This design was run with a modified .lib file in place of the original IHP SG13G2 PDK's. Gate delays, capacitances and power were changed (see the excerpt below), so these are not the results of the original IHP SG13G2. The PDK's .lef, .gds and wire RC files are unchanged.

$ cat src/rtl/mac_pkg.sv
// rtl/mac_pkg.sv - shared MODE and FSM state encodings for the MAC shift register
//
// Purpose: operation-select and multi-shift FSM encodings shared by the
//          universal shift register and anything that drives its MODE input.
// Contents:
//   mode_e  - 3-bit MODE decode (hold, load, clear, set, shl, shr, rol, mshift)
//   state_e - multi-shift FSM states (IDLE, SHIFT, FIN)
package mac_pkg;

  typedef enum logic [2:0] {
    MODE_HOLD   = 3'b000,
    MODE_LOAD   = 3'b001,
    MODE_CLEAR  = 3'b010,
    MODE_SET    = 3'b011,
    MODE_SHL    = 3'b100,
    MODE_SHR    = 3'b101,
    MODE_ROL    = 3'b110,
    MODE_MSHIFT = 3'b111
  } mode_e;

  typedef enum logic [1:0] {
    ST_IDLE  = 2'b00,
    ST_SHIFT = 2'b01,
    ST_FIN   = 2'b10
  } state_e;

endpackage

$ cat src/rtl/shift_counter.sv
// rtl/shift_counter.sv - loadable down-counter with zero and last-step flags
//
// Purpose: counts the remaining positions of a multi-shift.
// Ports:
//   clk_i       - rising-edge clock
//   rst_ni      - asynchronous active-low reset (count -> 0)
//   load_i      - load load_val_i (has priority over dec_i)
//   load_val_i  - value to load
//   dec_i       - decrement by one; saturates at zero
//   zero_o      - count is zero
//   last_o      - count is one (the next decrement is the final step)
module shift_counter #(
  parameter int CW = 4
) (
  input  logic          clk_i,
  input  logic          rst_ni,
  input  logic          load_i,
  input  logic [CW-1:0] load_val_i,
  input  logic          dec_i,
  output logic          zero_o,
  output logic          last_o
);

  logic [CW-1:0] cnt_q;
  logic [CW-1:0] cnt_d;

  always_comb begin
    cnt_d = cnt_q;
    if (load_i) begin
      cnt_d = load_val_i;
    end else if (dec_i && (cnt_q != '0)) begin
      cnt_d = cnt_q - CW'(1);
    end
  end

  always_ff @(posedge clk_i or negedge rst_ni) begin
    if (!rst_ni) begin
      cnt_q <= '0;
    end else begin
      cnt_q <= cnt_d;
    end
  end

  assign zero_o = (cnt_q == '0);
  assign last_o = (cnt_q == CW'(1));

endmodule

$ cat src/rtl/universal_shift_register.sv
// rtl/universal_shift_register.sv - N-bit universal shift register with multi-shift FSM
//
// Purpose: shift/alignment register for the MAC datapath. Hold, load, clear,
//          set, single-step shift left/right, rotate left, and a multi-cycle
//          shift-by-N with BUSY/DONE handshake.
// Ports:
//   CLK     - rising-edge clock
//   RST_N   - asynchronous active-low reset
//   MODE    - operation select (mac_pkg::mode_e)
//   START   - launches multi-shift when MODE=MSHIFT and idle
//   DIR     - multi-shift direction: 0 = left, 1 = right
//   CNT     - multi-shift distance, saturated to WIDTH
//   D       - parallel load data
//   SIN_L   - serial in at MSB for single-step right shift
//   SIN_R   - serial in at LSB for single-step left shift
//   Q       - register contents
//   SOUT_L  - Q[WIDTH-1]
//   SOUT_R  - Q[0]
//   BUSY    - multi-shift in progress
//   DONE    - one-cycle pulse after the last multi-shift step
module universal_shift_register
  import mac_pkg::*;
#(
  parameter int  WIDTH       = 8,
  parameter bit  ARITH_RIGHT = 1'b1,
  localparam int CW          = $clog2(WIDTH + 1)
) (
  input  logic             CLK,
  input  logic             RST_N,
  input  logic [2:0]       MODE,
  input  logic             START,
  input  logic             DIR,
  input  logic [CW-1:0]    CNT,
  input  logic [WIDTH-1:0] D,
  input  logic             SIN_L,
  input  logic             SIN_R,
  output logic [WIDTH-1:0] Q,
  output logic             SOUT_L,
  output logic             SOUT_R,
  output logic             BUSY,
  output logic             DONE
);

  logic [WIDTH-1:0] q_q, q_d;
  state_e           state_q, state_d;
  logic             dir_q, dir_d;

  mode_e            mode;
  logic [CW-1:0]    n_sat;
  logic             fill_r;
  logic [WIDTH-1:0] mshift_q;

  logic             ctr_load;
  logic [CW-1:0]    ctr_val;
  logic             ctr_dec;
  logic             ctr_zero;
  logic             ctr_last;

  assign mode = mode_e'(MODE);

  // Distances beyond the register width all give the same all-fill result.
  assign n_sat = (CNT > CW'(WIDTH)) ? CW'(WIDTH) : CNT;

  assign fill_r   = ARITH_RIGHT ? q_q[WIDTH-1] : 1'b0;
  assign mshift_q = dir_q ? {fill_r, q_q[WIDTH-1:1]} : {q_q[WIDTH-2:0], 1'b0};

  shift_counter #(
    .CW(CW)
  ) u_shift_counter (
    .clk_i      (CLK),
    .rst_ni     (RST_N),
    .load_i     (ctr_load),
    .load_val_i (ctr_val),
    .dec_i      (ctr_dec),
    .zero_o     (ctr_zero),
    .last_o     (ctr_last)
  );

  always_comb begin
    q_d      = q_q;
    state_d  = state_q;
    dir_d    = dir_q;
    ctr_load = 1'b0;
    ctr_val  = '0;
    ctr_dec  = 1'b0;

    unique case (state_q)
      ST_IDLE: begin
        unique case (mode)
          MODE_HOLD:  q_d = q_q;
          MODE_LOAD:  q_d = D;
          MODE_CLEAR: q_d = '0;
          MODE_SET:   q_d = '1;
          MODE_SHL:   q_d = {q_q[WIDTH-2:0], SIN_R};
          MODE_SHR:   q_d = {SIN_L, q_q[WIDTH-1:1]};
          MODE_ROL:   q_d = {q_q[WIDTH-2:0], q_q[WIDTH-1]};
          MODE_MSHIFT: begin
            if (START) begin
              dir_d    = DIR;
              ctr_load = 1'b1;
              ctr_val  = n_sat;
              // A zero-length shift still completes through FIN so the
              // requester always sees exactly one DONE pulse.
              state_d  = (n_sat == '0) ? ST_FIN : ST_SHIFT;
            end
          end
          default: q_d = q_q;
        endcase
      end

      ST_SHIFT: begin
        if (mode == MODE_CLEAR) begin
          // Abort: clear, drop straight back to IDLE, no DONE.
          q_d      = '0;
          state_d  = ST_IDLE;
          ctr_load = 1'b1;
          ctr_val  = '0;
        end else begin
          q_d     = mshift_q;
          ctr_dec = 1'b1;
          // ctr_zero cannot normally be seen here; it keeps the FSM from
          // sticking in SHIFT if the counter is ever found empty.
          if (ctr_last || ctr_zero) begin
            state_d = ST_FIN;
          end
        end
      end

      ST_FIN: begin
        state_d = ST_IDLE;
      end

      default: begin
        state_d = ST_IDLE;
      end
    endcase
  end

  always_ff @(posedge CLK or negedge RST_N) begin
    if (!RST_N) begin
      q_q     <= '0;
      state_q <= ST_IDLE;
      dir_q   <= 1'b0;
    end else begin
      q_q     <= q_d;
      state_q <= state_d;
      dir_q   <= dir_d;
    end
  end

  assign Q      = q_q;
  assign SOUT_L = q_q[WIDTH-1];
  assign SOUT_R = q_q[0];
  assign BUSY   = (state_q == ST_SHIFT);
  assign DONE   = (state_q == ST_FIN);

endmodule

$ cat config.mk
export PLATFORM = ihp-sg13g2
export DESIGN_NAME = universal_shift_register
export DESIGN_NICKNAME = d
export VERILOG_FILES = /design/src/rtl/mac_pkg.sv /design/src/rtl/shift_counter.sv /design/src/rtl/universal_shift_register.sv
export SDC_FILE = /design/constraint.sdc
export NUM_CORES = 1
export LEC_CHECK = 0
export ABC_AREA = 1
export BUFFER_PORTS_ARGS = -buffer_cell sg13g2_buf_2
export CAP_MARGIN = 10
export CORE_ASPECT_RATIO = 0.9
export CORE_UTILIZATION = 30
export DETAILED_ROUTE_END_ITERATION = 8
export LIB_FILES = /design/modified/sg13g2_stdcell_typ_1p20V_25C.lib
export PLACE_DENSITY_LB_ADDON = 0.1
export RECOVER_POWER = 100
export SLEW_MARGIN = 10
export SYNTH_ARGS = -nofsm -noshare
export SYNTH_HDL_FRONTEND = slang
export SYNTH_SLANG_ARGS = --single-unit
export TNS_END_PERCENT = 100
$ cat constraint.sdc
create_clock -name CLK -period 1.4 [get_ports CLK]
set_input_delay 0.35 -clock CLK [delete_from_list [all_inputs] [get_ports CLK]]
set_output_delay 0.35 -clock CLK [all_outputs]
set_load 0.05 [all_outputs]
$ cat ihp-sg13g2_excerpts/config.mk
# Some lines of ihp-sg13g2/config.mk
# The design's config.mk overrides what is set with ?=.
export DONT_USE_CELLS += \
sg13g2_lgcp_1 \
sg13g2_sighold \
sg13g2_slgcp_1 \
sg13g2_dfrbp_2
export MIN_ROUTING_LAYER    ?= Metal2
export MAX_ROUTING_LAYER    ?= Metal5
$ cat ihp-sg13g2_excerpts/tech.lef
# Some lines of ihp-sg13g2/lef/sg13g2_tech.lef
LAYER Metal1
  TYPE ROUTING ;
  DIRECTION HORIZONTAL ;
  PITCH 0.42 ;
  WIDTH 0.16 ;
END Metal1
LAYER Metal2
  TYPE ROUTING ;
  DIRECTION VERTICAL ;
  PITCH 0.48 ;
  WIDTH 0.20 ;
END Metal2
LAYER Metal3
  TYPE ROUTING ;
  DIRECTION HORIZONTAL ;
  PITCH 0.42 ;
  WIDTH 0.20 ;
END Metal3
LAYER Metal4
  TYPE ROUTING ;
  DIRECTION VERTICAL ;
  PITCH 0.48 ;
  WIDTH 0.20 ;
END Metal4
LAYER Metal5
  TYPE ROUTING ;
  DIRECTION HORIZONTAL ;
  PITCH 0.42 ;
  WIDTH 0.20 ;
END Metal5
# Some lines of ihp-sg13g2/lef/sg13g2_stdcell.lef
SITE CoreSite
  CLASS CORE ;
  SIZE 0.48 BY 3.78 ;
END CoreSite
$ cat ihp-sg13g2_excerpts/setRC.tcl
# Some lines of ihp-sg13g2/setRC.tcl
# Resistance in kohm and capacitance in pF, per um of wire. Final timing uses extracted values instead.
set_layer_rc -layer Metal2 -resistance 2.53519E-03 -capacitance 1.69121E-04
set_layer_rc -layer Metal3 -resistance 1.54329E-03 -capacitance 1.82832E-04
set_layer_rc -layer Metal4 -resistance 6.31424E-04 -capacitance 1.66454E-04
set_layer_rc -layer Metal5 -resistance 6.84051E-04 -capacitance 8.57431E-05
set_wire_rc -signal -resistance 2.07259E-03 -capacitance 1.73072E-04
set_wire_rc -clock -resistance 2.48603E-03 -capacitance 1.44812E-04
$ cat ihp-sg13g2_excerpts/modified/cells.lib
/* modified .lib: these are not the original PDK's values */
/* An excerpt, not the whole library; the values are the modified ones that the flow read. Cells:
   for some kinds of gate, the type with the most instances after synthesis (run 1). Some cells of
   the worst setup path after synthesis (run 1) are included. Some of that path's arcs have their
   delay table, with only the index points near the path's slews and loads. Of an arc's conditions,
   only those that set its delay on the path are kept. The other tables are samples, cut to their
   first index points. Everything else is left out. */
/* /design/modified/sg13g2_stdcell_typ_1p20V_25C.lib (modified) */
library (sg13g2_stdcell_typ_1p20V_25C) {
  delay_model : table_lookup;
  capacitive_load_unit (1,pf);
  leakage_power_unit : "1pW";
  time_unit : "1ns";
  voltage_unit : "1V";
  input_threshold_pct_fall : 50;
  input_threshold_pct_rise : 50;
  nom_voltage : 1.2;
  output_threshold_pct_fall : 50;
  output_threshold_pct_rise : 50;
  slew_lower_threshold_pct_fall : 20;
  slew_lower_threshold_pct_rise : 20;
  slew_upper_threshold_pct_fall : 80;
  slew_upper_threshold_pct_rise : 80;
  power_lut_template (POWER_7x7ds1) {
    variable_1 : input_transition_time;
    variable_2 : total_output_net_capacitance;
  }
  lu_table_template (TIMING_DELAY_7x7ds1) {
    variable_1 : input_net_transition;
    variable_2 : total_output_net_capacitance;
  }
  power_lut_template (passive_POWER_7x1ds1) {
    variable_1 : input_transition_time;
  }
  cell (sg13g2_a21oi_1) {
    area : 9.072;
    cell_leakage_power : 187.742;
    pin (Y) {
      direction : "output";
      function : "!((A1*A2)+B1)";
      internal_power () {
        related_pin : "B1";
        rise_power (POWER_7x7ds1) {
          index_1 ("0.0186, 0.0966, 0.174");
          index_2 ("0.001, 0.0234, 0.039");
          values ( \
            "0.00136696, 0.0016397, 0.00161454", \
            "0.00133073, 0.00148801, 0.00151728", \
            "0.0014246, 0.00144134, 0.00147762" \
          );
        }
      }
    }
    pin (A1) {
      direction : "input";
      capacitance : 0.00220016;
      rise_capacitance : 0.00217972;
      fall_capacitance : 0.0022206;
    }
    pin (A2) {
      direction : "input";
      capacitance : 0.00222613;
      rise_capacitance : 0.00225995;
      fall_capacitance : 0.00219231;
    }
    pin (B1) {
      direction : "input";
      capacitance : 0.00210115;
      rise_capacitance : 0.00215262;
      fall_capacitance : 0.00204969;
    }
  }
  cell (sg13g2_a21oi_2) {
    area : 14.5152;
    pin (Y) {
      direction : "output";
      function : "!((A1*A2)+B1)";
      timing () {
        related_pin : "B1";
        timing_sense : negative_unate;
        timing_type : combinational;
        when : "(A1 * !A2)";
        cell_rise (TIMING_DELAY_7x7ds1) {
          index_1 ("0.0966, 0.174");
          index_2 ("0.001, 0.0468");
          values ( \
            "0.076623, 0.246423", \
            "0.0941559, 0.285749" \
          );
        }
      }
    }
    pin (A1) {
      direction : "input";
      capacitance : 0.00424352;
      rise_capacitance : 0.00420342;
      fall_capacitance : 0.00428361;
    }
    pin (A2) {
      direction : "input";
      capacitance : 0.0044386;
      rise_capacitance : 0.00450509;
      fall_capacitance : 0.00437212;
    }
    pin (B1) {
      direction : "input";
      capacitance : 0.00411728;
      rise_capacitance : 0.0042206;
      fall_capacitance : 0.00401395;
    }
  }
  cell (sg13g2_buf_1) {
    area : 7.2576;
    cell_leakage_power : 123.555;
    pin (X) {
      direction : "output";
      function : "A";
      timing () {
        related_pin : "A";
        timing_sense : positive_unate;
        timing_type : combinational;
        cell_rise (TIMING_DELAY_7x7ds1) {
          index_1 ("0.0186, 0.0966, 0.174");
          index_2 ("0.001, 0.0234, 0.039");
          values ( \
            "0.0501979, 0.116468, 0.16048", \
            "0.083804, 0.15072, 0.194804", \
            "0.104826, 0.172487, 0.216486" \
          );
        }
      }
    }
    pin (A) {
      direction : "input";
      capacitance : 0.00190125;
      rise_capacitance : 0.00192589;
      fall_capacitance : 0.0018766;
    }
  }
  cell (sg13g2_dfrbpq_1) {
    area : 48.9888;
    cell_leakage_power : 668.776;
    pin (Q) {
      direction : "output";
      function : "IQ";
      timing () {
        related_pin : "CLK";
        timing_sense : non_unate;
        timing_type : rising_edge;
        cell_rise (TIMING_DELAY_7x7ds1) {
          index_1 ("0.0186, 0.0966, 0.174");
          index_2 ("0.001, 0.0234");
          values ( \
            "0.157875, 0.223772", \
            "0.195822, 0.262299", \
            "0.221748, 0.288102" \
          );
        }
      }
    }
    pin (CLK) {
      direction : "input";
      capacitance : 0.00252041;
      rise_capacitance : 0.00270211;
      fall_capacitance : 0.00230842;
      internal_power () {
        rise_power (passive_POWER_7x1ds1) {
          index_1 ("0.0186, 0.0966");
          values ( \
            "0.0101631, 0.00980766" \
          );
        }
      }
    }
    pin (D) {
      direction : "input";
      capacitance : 0.00129185;
      rise_capacitance : 0.00128267;
      fall_capacitance : 0.00130105;
    }
    pin (RESET_B) {
      direction : "input";
      capacitance : 0.00462886;
      rise_capacitance : 0.0046379;
      fall_capacitance : 0.00462133;
    }
    ff (IQ,IQN) {
      clear : "RESET_B'";
      clocked_on : "CLK";
      next_state : "D";
    }
  }
  cell (sg13g2_inv_1) {
    area : 5.4432;
    cell_leakage_power : 68.6735;
    pin (Y) {
      direction : "output";
      function : "!(A)";
      timing () {
        related_pin : "A";
        timing_sense : negative_unate;
        timing_type : combinational;
        cell_rise (TIMING_DELAY_7x7ds1) {
          index_1 ("0.0186, 0.0966");
          index_2 ("0.001, 0.0234");
          values ( \
            "0.0234438, 0.0967825", \
            "0.0454101, 0.145212" \
          );
        }
        cell_fall (TIMING_DELAY_7x7ds1) {
          index_1 ("0.0186, 0.0966");
          index_2 ("0.001, 0.0234, 0.039");
          values ( \
            "0.0226675, 0.0822489, 0.121533", \
            "0.04524, 0.134349, 0.177249" \
          );
        }
      }
      internal_power () {
        related_pin : "A";
        rise_power (POWER_7x7ds1) {
          index_1 ("0.0186, 0.0966, 0.174");
          index_2 ("0.001, 0.0234, 0.039");
          values ( \
            "0.00081992, 0.00105437, 0.00105114", \
            "0.000819677, 0.000923859, 0.000965255", \
            "0.000918756, 0.000893781, 0.000918788" \
          );
        }
      }
    }
    pin (A) {
      direction : "input";
      capacitance : 0.00309685;
      rise_capacitance : 0.00315274;
      fall_capacitance : 0.00304097;
    }
  }
  cell (sg13g2_inv_2) {
    area : 7.2576;
    pin (Y) {
      direction : "output";
      function : "!(A)";
      timing () {
        related_pin : "A";
        timing_sense : negative_unate;
        timing_type : combinational;
        cell_fall (TIMING_DELAY_7x7ds1) {
          index_1 ("0.174, 0.3294, 0.6408");
          index_2 ("0.001, 0.0468");
          values ( \
            "0.0489769, 0.172357", \
            "0.0614834, 0.230139", \
            "0.0784279, 0.315529" \
          );
        }
      }
    }
    pin (A) {
      direction : "input";
      capacitance : 0.00612887;
      rise_capacitance : 0.00623851;
      fall_capacitance : 0.00601922;
    }
  }
  cell (sg13g2_nand2_1) {
    area : 7.2576;
    cell_leakage_power : 129.181;
    pin (Y) {
      direction : "output";
      function : "!(A*B)";
      timing () {
        related_pin : "A";
        timing_sense : negative_unate;
        timing_type : combinational;
        cell_rise (TIMING_DELAY_7x7ds1) {
          index_1 ("0.0186, 0.0966, 0.174");
          index_2 ("0.001, 0.0234");
          values ( \
            "0.0395293, 0.151137", \
            "0.0760477, 0.225353", \
            "0.094272, 0.284156" \
          );
        }
      }
    }
    pin (A) {
      direction : "input";
      capacitance : 0.00285707;
      rise_capacitance : 0.00289836;
      fall_capacitance : 0.00281578;
    }
    pin (B) {
      direction : "input";
      capacitance : 0.00294834;
      rise_capacitance : 0.00306507;
      fall_capacitance : 0.0028316;
    }
  }
  cell (sg13g2_nor2_1) {
    area : 7.2576;
    cell_leakage_power : 104.484;
    pin (Y) {
      direction : "output";
      function : "!(A+B)";
    }
    pin (A) {
      direction : "input";
      capacitance : 0.00334475;
      rise_capacitance : 0.0033134;
      fall_capacitance : 0.0033761;
    }
    pin (B) {
      direction : "input";
      capacitance : 0.00321097;
      rise_capacitance : 0.00329205;
      fall_capacitance : 0.00312987;
    }
  }
  cell (sg13g2_nor2_2) {
    area : 10.8864;
    pin (Y) {
      direction : "output";
      function : "!(A+B)";
      timing () {
        related_pin : "B";
        timing_sense : negative_unate;
        timing_type : combinational;
        cell_rise (TIMING_DELAY_7x7ds1) {
          index_1 ("0.0186, 0.0966, 0.174");
          index_2 ("0.0234, 0.039, 0.0648");
          values ( \
            "0.139044, 0.202965, 0.307665", \
            "0.186539, 0.251895, 0.357329", \
            "0.226258, 0.297395, 0.405733" \
          );
        }
      }
    }
    pin (A) {
      direction : "input";
      capacitance : 0.00638365;
      rise_capacitance : 0.00633336;
      fall_capacitance : 0.00643394;
    }
    pin (B) {
      direction : "input";
      capacitance : 0.00616475;
      rise_capacitance : 0.00632623;
      fall_capacitance : 0.00600326;
    }
  }
  cell (sg13g2_o21ai_1) {
    area : 9.072;
    cell_leakage_power : 150.702;
    pin (Y) {
      direction : "output";
      function : "!((A1+A2)*B1)";
      timing () {
        related_pin : "B1";
        timing_sense : negative_unate;
        timing_type : combinational;
        when : "(!A1 * A2)";
        cell_fall (TIMING_DELAY_7x7ds1) {
          index_1 ("0.0966, 0.174");
          index_2 ("0.001, 0.0234");
          values ( \
            "0.0651747, 0.209429", \
            "0.0791928, 0.252296" \
          );
        }
      }
    }
    pin (A1) {
      direction : "input";
      capacitance : 0.00262981;
      rise_capacitance : 0.00270206;
      fall_capacitance : 0.00255756;
    }
    pin (A2) {
      direction : "input";
      capacitance : 0.00260567;
      rise_capacitance : 0.00275148;
      fall_capacitance : 0.00245985;
    }
    pin (B1) {
      direction : "input";
      capacitance : 0.00250351;
      rise_capacitance : 0.0025737;
      fall_capacitance : 0.00243332;
    }
  }
  cell (sg13g2_or3_1) {
    area : 12.7008;
    cell_leakage_power : 152.404;
    pin (X) {
      direction : "output";
      function : "(A+B+C)";
      timing () {
        related_pin : "A";
        timing_sense : positive_unate;
        timing_type : combinational;
        cell_rise (TIMING_DELAY_7x7ds1) {
          index_1 ("0.0186, 0.0966, 0.174");
          index_2 ("0.001, 0.0234");
          values ( \
            "0.0723032, 0.148061", \
            "0.118095, 0.194294", \
            "0.149228, 0.22665" \
          );
        }
      }
    }
    pin (A) {
      direction : "input";
      capacitance : 0.0022051;
      rise_capacitance : 0.00221409;
      fall_capacitance : 0.00219611;
    }
    pin (B) {
      direction : "input";
      capacitance : 0.00214849;
      rise_capacitance : 0.00217972;
      fall_capacitance : 0.00211725;
    }
    pin (C) {
      direction : "input";
      capacitance : 0.00204262;
      rise_capacitance : 0.00212448;
      fall_capacitance : 0.00196076;
    }
  }
  cell (sg13g2_xnor2_1) {
    area : 14.5152;
    cell_leakage_power : 185.029;
    pin (Y) {
      direction : "output";
      function : "!(A^B)";
      timing () {
        related_pin : "A";
        timing_sense : non_unate;
        timing_type : combinational;
        cell_rise (TIMING_DELAY_7x7ds1) {
          index_1 ("0.0186, 0.0966, 0.174");
          index_2 ("0.001, 0.0234");
          values ( \
            "0.0913854, 0.313177", \
            "0.137656, 0.367219", \
            "0.166399, 0.413897" \
          );
        }
      }
    }
    pin (A) {
      direction : "input";
      capacitance : 0.00573423;
      rise_capacitance : 0.00576808;
      fall_capacitance : 0.00570037;
    }
    pin (B) {
      direction : "input";
      capacitance : 0.00519008;
      rise_capacitance : 0.0052118;
      fall_capacitance : 0.00516835;
    }
  }
}
The following results are with the modified .lib, not the original.
# [Use of the excerpt's cells after synthesis (run 1)]
[synth_cell_usage] cell_type="a21oi_1" count=35 area_um2=317.5
[synth_cell_usage] cell_type="inv_1" count=22 area_um2=119.8
[synth_cell_usage] cell_type="nor2_1" count=16 area_um2=116.1
[synth_cell_usage] cell_type="dfrbpq_1" count=15 area_um2=734.8
[synth_cell_usage] cell_type="nand2_1" count=8 area_um2=58.1
[synth_cell_usage] cell_type="o21ai_1" count=7 area_um2=63.5
[synth_cell_usage] cell_type="nor2_2" count=5 area_um2=54.4
[synth_cell_usage] cell_type="a21oi_2" count=2 area_um2=29.0
[synth_cell_usage] cell_type="xnor2_1" count=2 area_um2=29.0
[synth_cell_usage] cell_type="buf_1" count=2 area_um2=14.5
[synth_cell_usage] cell_type="inv_2" count=2 area_um2=14.5
[synth_cell_usage] cell_type="or3_1" count=1 area_um2=12.7
[synth_cell_usage] cell_type="types not in the excerpt (8)" count=24 area_um2=253.6
[synth_cell_usage] cell_type="total" count=141 area_um2=1817.7

# [Slew, load and delay along the worst setup path after synthesis (run 1)]
# Ideal clock, no wire load.
[synth_launch] path_type="reg2reg" launch_clock_arrival_ns=0.0000
[synth_arcs] cell_type="dfrbpq_1" arc="CLK->Q" edge_in_out="rise->rise" in_slew_ns=0.0000 fanout=3 load_cap_pF=0.0128 arc_delay_ns=0.1835
[synth_arcs] cell_type="inv_1" arc="A->Y" edge_in_out="rise->fall" in_slew_ns=0.0631 fanout=2 load_cap_pF=0.0082 arc_delay_ns=0.0602
[synth_arcs] cell_type="nor2_2" arc="B->Y" edge_in_out="fall->rise" in_slew_ns=0.0450 fanout=5 load_cap_pF=0.0642 arc_delay_ns=0.3222
[synth_arcs] cell_type="inv_2" arc="A->Y" edge_in_out="rise->fall" in_slew_ns=0.3893 fanout=8 load_cap_pF=0.0195 arc_delay_ns=0.1380
[synth_arcs] cell_type="a21oi_2" arc="B1->Y" edge_in_out="fall->rise" in_slew_ns=0.1065 fanout=7 load_cap_pF=0.0183 arc_delay_ns=0.1441
[synth_arcs] cell_type="o21ai_1" arc="B1->Y" edge_in_out="rise->fall" in_slew_ns=0.1294 fanout=1 load_cap_pF=0.0029 arc_delay_ns=0.0844
[synth_arcs] cell_type="nor2b_2" arc="B_N->Y" edge_in_out="fall->fall" in_slew_ns=0.0626 fanout=5 load_cap_pF=0.0127 arc_delay_ns=0.1486
[synth_arcs] cell_type="inv_1" arc="A->Y" edge_in_out="fall->rise" in_slew_ns=0.0535 fanout=3 load_cap_pF=0.0088 arc_delay_ns=0.0631
[synth_arcs] cell_type="nor2_1" arc="B->Y" edge_in_out="rise->fall" in_slew_ns=0.0568 fanout=1 load_cap_pF=0.0020 arc_delay_ns=0.0495
[synth_arcs] cell_type="a21oi_1" arc="B1->Y" edge_in_out="fall->rise" in_slew_ns=0.0397 fanout=1 load_cap_pF=0.0013 arc_delay_ns=0.0619
[synth_capture] arrival_ns=1.2555 required_time_ns=1.2738 slack_ns=0.0184

The following results are with the modified .lib, not the original.
==> results.yml, run 1 <==
cells_and_area:
  syn_to_final_growth_pct: 28.5
  final_nets: 223
  fin_util_pct: 39.9
  drive_gt1_share_pct: 21.9
  diodes: 0
timing:
  worst_pin_slew_ns: 0.241
  fin_crit_sh_pct: 92.0
  maxSlewHeadroom_pct: 90.4
  min_period_ns: 1.29
  fin_ws_ns: 0.112
  timing.fmax_mhz: 776
  drv_fanout: 0
  drv_slew: 0
  skew_ns: 0.00161
  setup_viol: 0
  finalHoldViolations: 0
  setup_tns_ns: 0
die:
  die_area_um2: 12700
  row_count: 19
  io_pins: 33
  die_h_um: 109
  core_um2: 5860
  tapCellCount: 0
  start_util_pct: 31.0
  die_w_um: 117
placed_design:
  port_buffers: 32
  place_ws_ns: -0.0658
  place_congestion: 0.469
  hpwl_um: 3510
power:
  ir_drop_uv: 2930
  power_density_nw_per_um2: 792
  leakagePower_nw: 417
routing:
  via_count: 1112
  drtPass1Iterations: 4
  first_iter_violations: 82
  metal4WireLength_um: 100
  drt-total-wl_um: 4270
  wl_metal3_um: 1920
  viasPerCell: 5.53
  drc: 0
  wire_per_inst_um: 21.2
  ant_nets: 0
  routedLengthmetal2_um: 2250
clock_tree:
  cts_buffers: 5
  insertion_delay_ns: 0.18
  cts_tree: "done"
  cts_max_level: 2
  cts_num_sinks: 15
  clk_pin_slew_ns: 0.04
  cts_buffer_depth: 2
  cts_root_buf: "buf_4"
synthesis:
  synth_nets: 162
  syn_inst: 141
  synth_area_per_cell_um2: 12.9
  synth_seq_cells: 15
  seq_area_frac_synth_pct: 40.4
  syn_area_um2: 1820
  yosysWarnings: 1
  yosysUniqueCellTypes: 20
worst_setup_path:
  path_class: "in2reg"
  worst_ep_required_time_ns: 1.45
  crit_family: "simple AND/OR/NAND/NOR gates"
  worstSetupStartpointType: "input port"
  worst-path-buf-inv: 2
  cp_max_fo: 4
  path_common_cell: "nand2_2"
  crit_path_end_kind: "register"
  cp_slowest_cell: "nor3_2"
  arrival_ns: 1.34
  path_cells: "buf_2, nand2_2, nor3_2, buf_1, nand2_2, nor2_1, nand2_1, a22oi_1"
  critPathMaxStageDelay_ns: 0.18
outcome:
  status: "complete, no violations"
global_route:
  grt-ovfl-total: 0
  grt_util_all_layers_pct: 4.83
  grt_pass1_vias: 1095
  grt_first_pass_wirelength_um: 6830
  grt_antenna_before_repair: 0
  grt_max_degree: 9
hold_path:
  worstHoldPathType: "reg2reg"
run:
  maxCapViolCount: 0
state kept, by name, indices dropped and copies added (netlist names):
register	cells
Q	8
u_shift_counter.cnt_q	4
state_q	2
dir_q	1
synthesized netlist by cell type:
| cell type | n | area (µm²) |
|---|---|---|
| or3_1 | 1 | 12.7 |
| o21ai_1 | 7 | 63.5 |
| a21oi_1 | 35 | 318 |
| nor2_2 | 5 | 54.4 |
| xnor2_1 | 2 | 29.0 |
| nor2_1 | 16 | 116 |
| nand2b_1 | 2 | 18.1 |
| inv_2 | 2 | 14.5 |
| dfrbpq_1 | 15 | 735 |
| a21oi_2 | 2 | 29.0 |
| buf_1 | 2 | 14.5 |
| nor3_1 | 2 | 18.1 |
| nor2b_1 | 4 | 36.3 |
| nor3_2 | 1 | 16.3 |
| nand2_1 | 8 | 58.1 |
| nand2_2 | 3 | 32.7 |
| nor4_1 | 1 | 10.9 |
| inv_1 | 22 | 120 |
| a22oi_1 | 10 | 108 |
| nor2b_2 | 1 | 12.7 |
worst reg2reg max path, stage by stage, from the launching register on:
cell and delay (ns):
dfrbpq_1 0.21, inv_1 0.10, nor2_2 0.16, inv_2 0.06, a21oi_2 0.10, buf_1 0.09
buf_1 0.11, nand2b_1 0.17, o21ai_1 0.09, nor2_1 0.07
power breakdown:
group / total (W) / internal, W / switching (W)
logic: 0.000779 / 0.000182 / 0.000597
registers: 0.000896 / 0.000783 / 0.000113
clock network: 0.000177 / 0.0000782 / 0.0000983
cell usage in the layout, fill, tap and decap left out, drive strengths merged, types with 2 or more instances in the layout:
cell type / netlist / final
a22oi: 10 / 10
xnor2: 2 / 2
a21oi: 37 / 37
nor2: 21 / 21
nor2b: 5 / 5
nand2b: 2 / 2
nand2: 11 / 11
inv: 24 / 25
buf: 2 / 61
nor3: 3 / 3
dfrbpq: 15 / 15
o21ai: 7 / 7
routing by layer:
layer	part of all wire, %	global-route usage [%]	up-vias
Metal1	-	-	611
Metal2	53	12.5	486
Metal3	45	7.43	15
Metal4	2.3	0	0
Metal5	0	0	-
area by class of cell:
type,instances,area (µm²)
clock buffer,5,72.6
clock inverter,1,5.44
fill,407,3520
inverter,24,136
multi-input combinational,100,942
sequential,15,735
timing repair buffer,56,446
final timing paths:
| kind | start | to | slack [ns] | cells after the start |
|---|---|---|---|---|
| worst min-delay path | Q[7] | Q[7] | 0.34 | 2 |
| worst max-delay path | MODE[1] | u_shift_counter.cnt_q[0] | 0.11 | 8 |
| worst max register to register | state_q[0] | state_q[1] | 0.12 | 9 |
| max in group asynchronous | RST_N | Q[1] | 0.74 | 2 |
| min in group asynchronous | RST_N | u_shift_counter.cnt_q[3] | 0.44 | 1 |
| worst min register to register | Q[7] | Q[7] | 0.34 | 2 |
timing repair:
action	CTS	global route
endpoints found under the setup margin	0	10
gates resized for setup	0	3
setup buffers	0	4
hold buffers	0	0
per-stage QoR:
| step | cells | cell area, µm² | hold WS (ns) | power, W |
|---|---|---|---|---|
| finish | 201 | 2340 | 0.339 | 0.00185 |
| global route | 201 | 2340 | 0.372 | 0.00201 |
| global placement | 191 | 2240 | 0.336 | 0.00170 |
| floorplan | 141 | 1820 | 0.297 | 0.00143 |
| detailed placement | 191 | 2240 | 0.338 | 0.00170 |
| CTS | 197 | 2320 | 0.350 | 0.00188 |
kinds of logic (layout without fill, tap and decap cells):
kind of cell | after synthesis | count (layout) | share of synthesized area (%)
flip-flops | 15 | 15 | 40.4
AO/OA/AOI/OAI | 54 | 54 | 28.5
buffers and inverters | 26 | 86 | 8.19
XOR/XNOR | 2 | 2 | 1.60
AND/OR/NAND/NOR | 44 | 44 | 21.3
(Power assumes the default switching activity.)
==> inputs of run 2 (changes only) <==
--- a/config.mk
+++ b/config.mk
@@ -6,7 +6,7 @@
 export NUM_CORES = 1
 export LEC_CHECK = 0
 export ABC_AREA = 1
-export BUFFER_PORTS_ARGS = -buffer_cell sg13g2_buf_2
+export BUFFER_PORTS_ARGS = -buffer_cell sg13g2_buf_4
 export CAP_MARGIN = 10
 export CORE_ASPECT_RATIO = 0.9
 export CORE_UTILIZATION = 30
The following results are with the modified .lib, not the original.
==> run 2 against run 1 <==
Clock power hardly changed. Core utilization grew 1.6 points. Count of clock-buffer cells in the layout is the same. Critical endpoint is now u_shift_counter.cnt_q[1]. Sequential power hardly changed. Worst setup slack better by 0.021 ns. First-iteration DRC count shrank 7.3%. Largest cell class unchanged. Critical path depth stayed put. Combinational power shrank 1%. Highest routed layer unchanged. Largest power group unchanged. Via count fell by 1.8%. Flip-flop and latch count stayed put. Clock skew is 0.0014 ns higher.
==> results.yml, run 2 (synthesized netlist as in run 1, its figures left out) <==
placed_design:
  hpwl_um: 3660
  place_congestion: 0.461
  port_buffers: 32
  dp.cells: 194
timing:
  fin_crit_sh_pct: 90.5
  min_period_ns: 1.27
  setup_viol: 0
  timing.fmax_mhz: 789
  skew_ns: 0.00299
  finalHoldViolations: 0
  worst_pin_slew_ns: 0.293
  maxSlewHeadroom_pct: 88.3
  drv_fanout: 0
  hold-worst-slack_ns: 0.344
  drv_slew: 0
  rsz0062_at_grt: "no"
clock_tree:
  cts_buffer_depth: 2
  cts_max_level: 2
  insertion_delay_ns: 0.18
  cts_tree: "done"
  cts_root_buf: "buf_4"
  cts_buffers: 5
  cts_num_sinks: 15
  clk_pin_slew_ns: 0.04
cells_and_area:
  regArea_um2: 735
  multi_input_area_um2: 934
  largest_reg_flops: 8
  final_cell_mix: "a21oi_1 (35), buf_1 (30), buf_4 (24)"
  fillers: 385
  diodes: 0
  final_cells: 200
  syn_to_final_growth_pct: 33.7
  drive_gt1_share_pct: 22.5
  final_nets: 222
  layout_commonest_cell: "a21oi_1"
hold_path:
  worstHoldPathType: "reg2reg"
routing:
  drtPass1Iterations: 4
  viasPerCell: 5.46
  via_count: 1092
  drt-total-wl_um: 4350
  first_iter_violations: 76
  drc: 0
  wire_per_inst_um: 21.8
  ant_nets: 0
die:
  die_area_um2: 12700
  die_h_um: 109
  row_count: 19
  die_w_um: 117
  start_util_pct: 31.0
  tapCellCount: 0
  core_um2: 5860
  io_pins: 33
run:
  maxCapViolCount: 0
power:
  leakagePower_nw: 416
  ir_drop_uv: 4590
  power_density_nw_per_um2: 760
outcome:
  status: "complete, no violations"
global_route:
  grt-ovfl-total: 0
  grt_util_all_layers_pct: 4.98
  grt_max_degree: 9
  grt_antenna_before_repair: 0
  grt_first_pass_wirelength_um: 7100
  grt_pass1_vias: 1161
worst_setup_path:
  crit_path_end_kind: "register"
  path_class: "in2reg"
  worstSetupStartpointType: "input port"
  cp_max_fo: 4
  worst_ep_required_time_ns: 1.45
  arrival_ns: 1.32
[run 2: stage by stage]
| step | area (µm²) | power [W] | setup WS (ns) | TNS (ns) | util [%] |
|---|---|---|---|---|---|
| after global placement | 2440 | 0.00174 | 0.00119 | 0 | 41.7 |
| after floorplan | 1820 | 0.00143 | 0.0184 | 0 | - |
| after global routing | 2430 | 0.00199 | 0.00950 | 0 | 41.5 |
| final | 2430 | 0.00185 | 0.133 | 0 | 41.5 |
| after CTS | 2520 | 0.00193 | 0.129 | 0 | 43.0 |
| after detailed placement | 2440 | 0.00175 | -0.0245 | -0.0704 | 41.7 |
[run 2: critical path, cell delays in order]
cell and delay [ns]:
buf_4 0.08, nand2_2 0.10, nor3_2 0.18, nand2_1 0.20, nor2_1 0.15, buf_1 0.11
a21oi_1 0.07, a21oi_1 0.08
[run 2: worst paths after layout]
| path | end | startpoint | cells after the start | slack, ns |
|---|---|---|---|---|
| worst max register to register | u_shift_counter.cnt_q[2] | u_shift_counter.cnt_q[1] | 7 | 0.18 |
| worst min register to register | Q[7] | Q[7] | 2 | 0.34 |
| worst max-delay path | u_shift_counter.cnt_q[1] | MODE[1] | 8 | 0.13 |
| max in group asynchronous | state_q[1] | RST_N | 2 | 0.73 |
| worst min-delay path | Q[7] | Q[7] | 2 | 0.34 |
| min in group asynchronous | u_shift_counter.cnt_q[2] | RST_N | 1 | 0.42 |
[run 2: per-layer routing]
layer	GRT usage (%)	routed length, µm	up-vias	part of all wire, %
Metal5	0	0	-	0
Metal4	0	33	0	0.76
Metal1	-	-	609	-
Metal3	7.65	1970	10	45
Metal2	12.9	2340	473	54
[run 2: area by class of cell]
cell class | count | share of cell area, %
Multi-Input combinational cell | 100 | 38.4
Sequential cell | 15 | 30.2
Clock inverter | 1 | 0.224
Timing Repair Buffer | 55 | 22.5
Inverter | 24 | 5.60
Clock buffer | 5 | 2.99
[run 2: timing repair]
action | CTS | global route
hold buffers | 0 | 0
setup endpoints to repair | 0 | 7
setup buffers | 0 | 0
gates resized for setup | 0 | 2
[run 2: where the power goes]
group / switching (W) / internal (W) / total, W
logic: 0.000588 / 0.000183 / 0.000771
registers: 0.000113 / 0.000783 / 0.000897
clock network: 0.000100 / 0.0000782 / 0.000179
==> inputs of run 3 (changes only) <==
--- a/config.mk
+++ b/config.mk
@@ -6,11 +6,11 @@
 export NUM_CORES = 1
 export LEC_CHECK = 0
 export ABC_AREA = 1
+export ABC_CLOCK_PERIOD_IN_PS = 1400
 export BUFFER_PORTS_ARGS = -buffer_cell sg13g2_buf_4
-export CAP_MARGIN = 10
-export CORE_ASPECT_RATIO = 0.9
-export CORE_UTILIZATION = 30
+export CORE_AREA = 18 18 81 84
 export DETAILED_ROUTE_END_ITERATION = 8
+export DIE_AREA = 0 0 99 102
 export LIB_FILES = /design/modified/sg13g2_stdcell_typ_1p20V_25C.lib
 export PLACE_DENSITY_LB_ADDON = 0.1
 export RECOVER_POWER = 100
The following results are with the modified .lib, not the original.
==> run 3 against run 2 <==
Combinational power grew 2%. Power shrank 1.0%. Sequential power up 0.7%. Wire length down 3.4%. Critical path type is now reg2reg. Highest routed layer unchanged.
==> results.yml, run 3 (synthesized netlist as in run 1, its figures left out) <==
timing:
  maxSlewHeadroom_pct: 89.1
  setup_viol: 0
  timing.fmax_mhz: 775
  fin_ws_ns: 0.110
  fin_crit_sh_pct: 92.1
  worst_pin_slew_ns: 0.274
  drv_slew: 0
  skew_ns: 0.00846
  drv_fanout: 0
  min_period_ns: 1.29
  finalHoldViolations: 0
routing:
  drc: 0
  ant_nets: 0
  viasPerCell: 5.63
  first_iter_violations: 100
  via_count: 1080
  drt-total-wl_um: 4200
  drtPass1Iterations: 4
  wire_per_inst_um: 21.9
global_route:
  grt_pass1_vias: 1027
  grt_util_all_layers_pct: 6.09
  grt_max_degree: 9
  metal2_usage_pct: 16.3
  grt_use_metal3_pct: 8.81
  use_metal4_pct: 0
  grt_first_pass_wirelength_um: 6600
  grt-ovfl-total: 0
  grt_antenna_before_repair: 0
  top_usage_layer: "Metal2"
die:
  io_pins: 33
  core_um2: 4010
  row_count: 17
  start_util_pct: 45.3
  die_area_um2: 10100
  die_h_um: 102
  die_w_um: 99
  tapCellCount: 0
clock_tree:
  insertion_delay_ns: 0.19
  cts_root_buf: "buf_2"
  cts_buffers: 5
  holdBufCountCts: 0
  clk_pin_slew_ns: 0.06
  cts_tree: "done"
  cts_max_level: 2
  cts_buffer_depth: 2
  cts_num_sinks: 15
cells_and_area:
  layout_commonest_cell: "a21oi_1"
  fillers: 242
  fin_util_pct: 58.9
  diodes: 0
  multi_input_area_um2: 943
  largest_reg_flops: 8
  syn_to_final_growth_pct: 29.9
  final_cell_mix: "a21oi_1 (34), buf_1 (25), inv_1 (20), buf_4 (20), nor2_1 (17)"
  final_nets: 214
  drive_gt1_share_pct: 24.0
  regArea_um2: 735
hold_path:
  holdPathStages: 2
  worstHoldPathType: "reg2reg"
  hp-start: "Q[7]"
  hold_end: "Q[7]"
placed_design:
  place_congestion: 0.498
  port_buffers: 32
  place_ws_ns: -0.0192
  hpwl_um: 3350
power:
  seqPwrFrac_pct: 49.4
  switchingPower_w: 0.000815
  ir_drop_uv: 6830
  p_clk_share_pct: 7.7
  finalPower_w: 0.00183
  p_int_w: 0.00101
  comb_power_share_pct: 43.0
  power_density_nw_per_um2: 774
  leakagePower_nw: 201
  p_sw_share_pct: 44.6
run:
  maxCapViolCount: 0
worst_setup_path:
  crit_path_end_kind: "register"
  reg2reg_depth: 6
  worstSetupStartpointType: "register"
  cp_max_fo: 5
  arrival_ns: 1.33
  rrSetupSlack_ns: 0.11
  path_class: "reg2reg"
  timing.rr.start: "u_shift_counter.cnt_q[1]"
  worst_ep_required_time_ns: 1.44
  reg2reg_to: "u_shift_counter.cnt_q[3]"
outcome:
  status: "complete, no violations"
run 3: timing repair:
action | in CTS | in global routing
gates resized for setup | 1 | 6
pin swaps | 1 | 3
endpoints found under the hold margin | 0 | 0
setup buffers | 0 | 6
endpoints found under the setup margin | 1 | 13
run 3: worst max path at each step:
stage / from / endpoint / slack (ns)
floorplan: state_q[0] / u_shift_counter.cnt_q[1] / 0.02
finish: u_shift_counter.cnt_q[1] / u_shift_counter.cnt_q[3] / 0.11
global placement: MODE[1] / u_shift_counter.cnt_q[0] / 0.0003
CTS: state_q[0] / u_shift_counter.cnt_q[1] / 0.03
global route: u_shift_counter.cnt_q[1] / u_shift_counter.cnt_q[3] / -0.002
detailed placement: MODE[1] / u_shift_counter.cnt_q[0] / -0.02
run 3: worst max-delay path, cell delays in order (launching register included):
cell and delay [ns]:
dfrbpq_1 0.22, nor2_2 0.12, nand2_1 0.17, o21ai_1 0.15, nor2b_2 0.27, nand2_2 0.14
o21ai_1 0.08
run 3: cell type report:
cell class / instances / area share, %
Multi-Input combinational cell: 100 / 39.9
Sequential cell: 15 / 31.1
Timing Repair Buffer: 47 / 20.7
Inverter: 24 / 6.07
Clock buffer: 5 / 1.92
Clock inverter: 1 / 0.230
run 3: per-stage QoR:
stage | instance area, µm² | std cells | TNS, ns | hold slack [ns]
floorplan | 1820 | 141 | 0 | 0.297
global placement | 2340 | 180 | 0 | 0.342
detailed placement | 2340 | 180 | -0.0358 | 0.354
CTS | 2390 | 186 | 0 | 0.368
global route | 2360 | 192 | -0.00211 | 0.369
finish | 2360 | 192 | 0 | 0.359
run 3: routing by layer:
metal	vias up	wire, µm
Metal1	587	-
Metal2	454	2330
Metal3	39	1700
Metal4	0	170
Metal5	-	0
run 3: power groups by stage:
stage | Clock [W] | Combinational [W] | Sequential, W
finish | 0.000140 | 0.000785 | 0.000903
global route | 0.000165 | 0.000879 | 0.000928
CTS | 0.000144 | 0.000819 | 0.000912
detailed placement | 0 | 0.000812 | 0.000920
global placement | 0 | 0.000807 | 0.000914
floorplan | 0 | 0.000371 | 0.00106
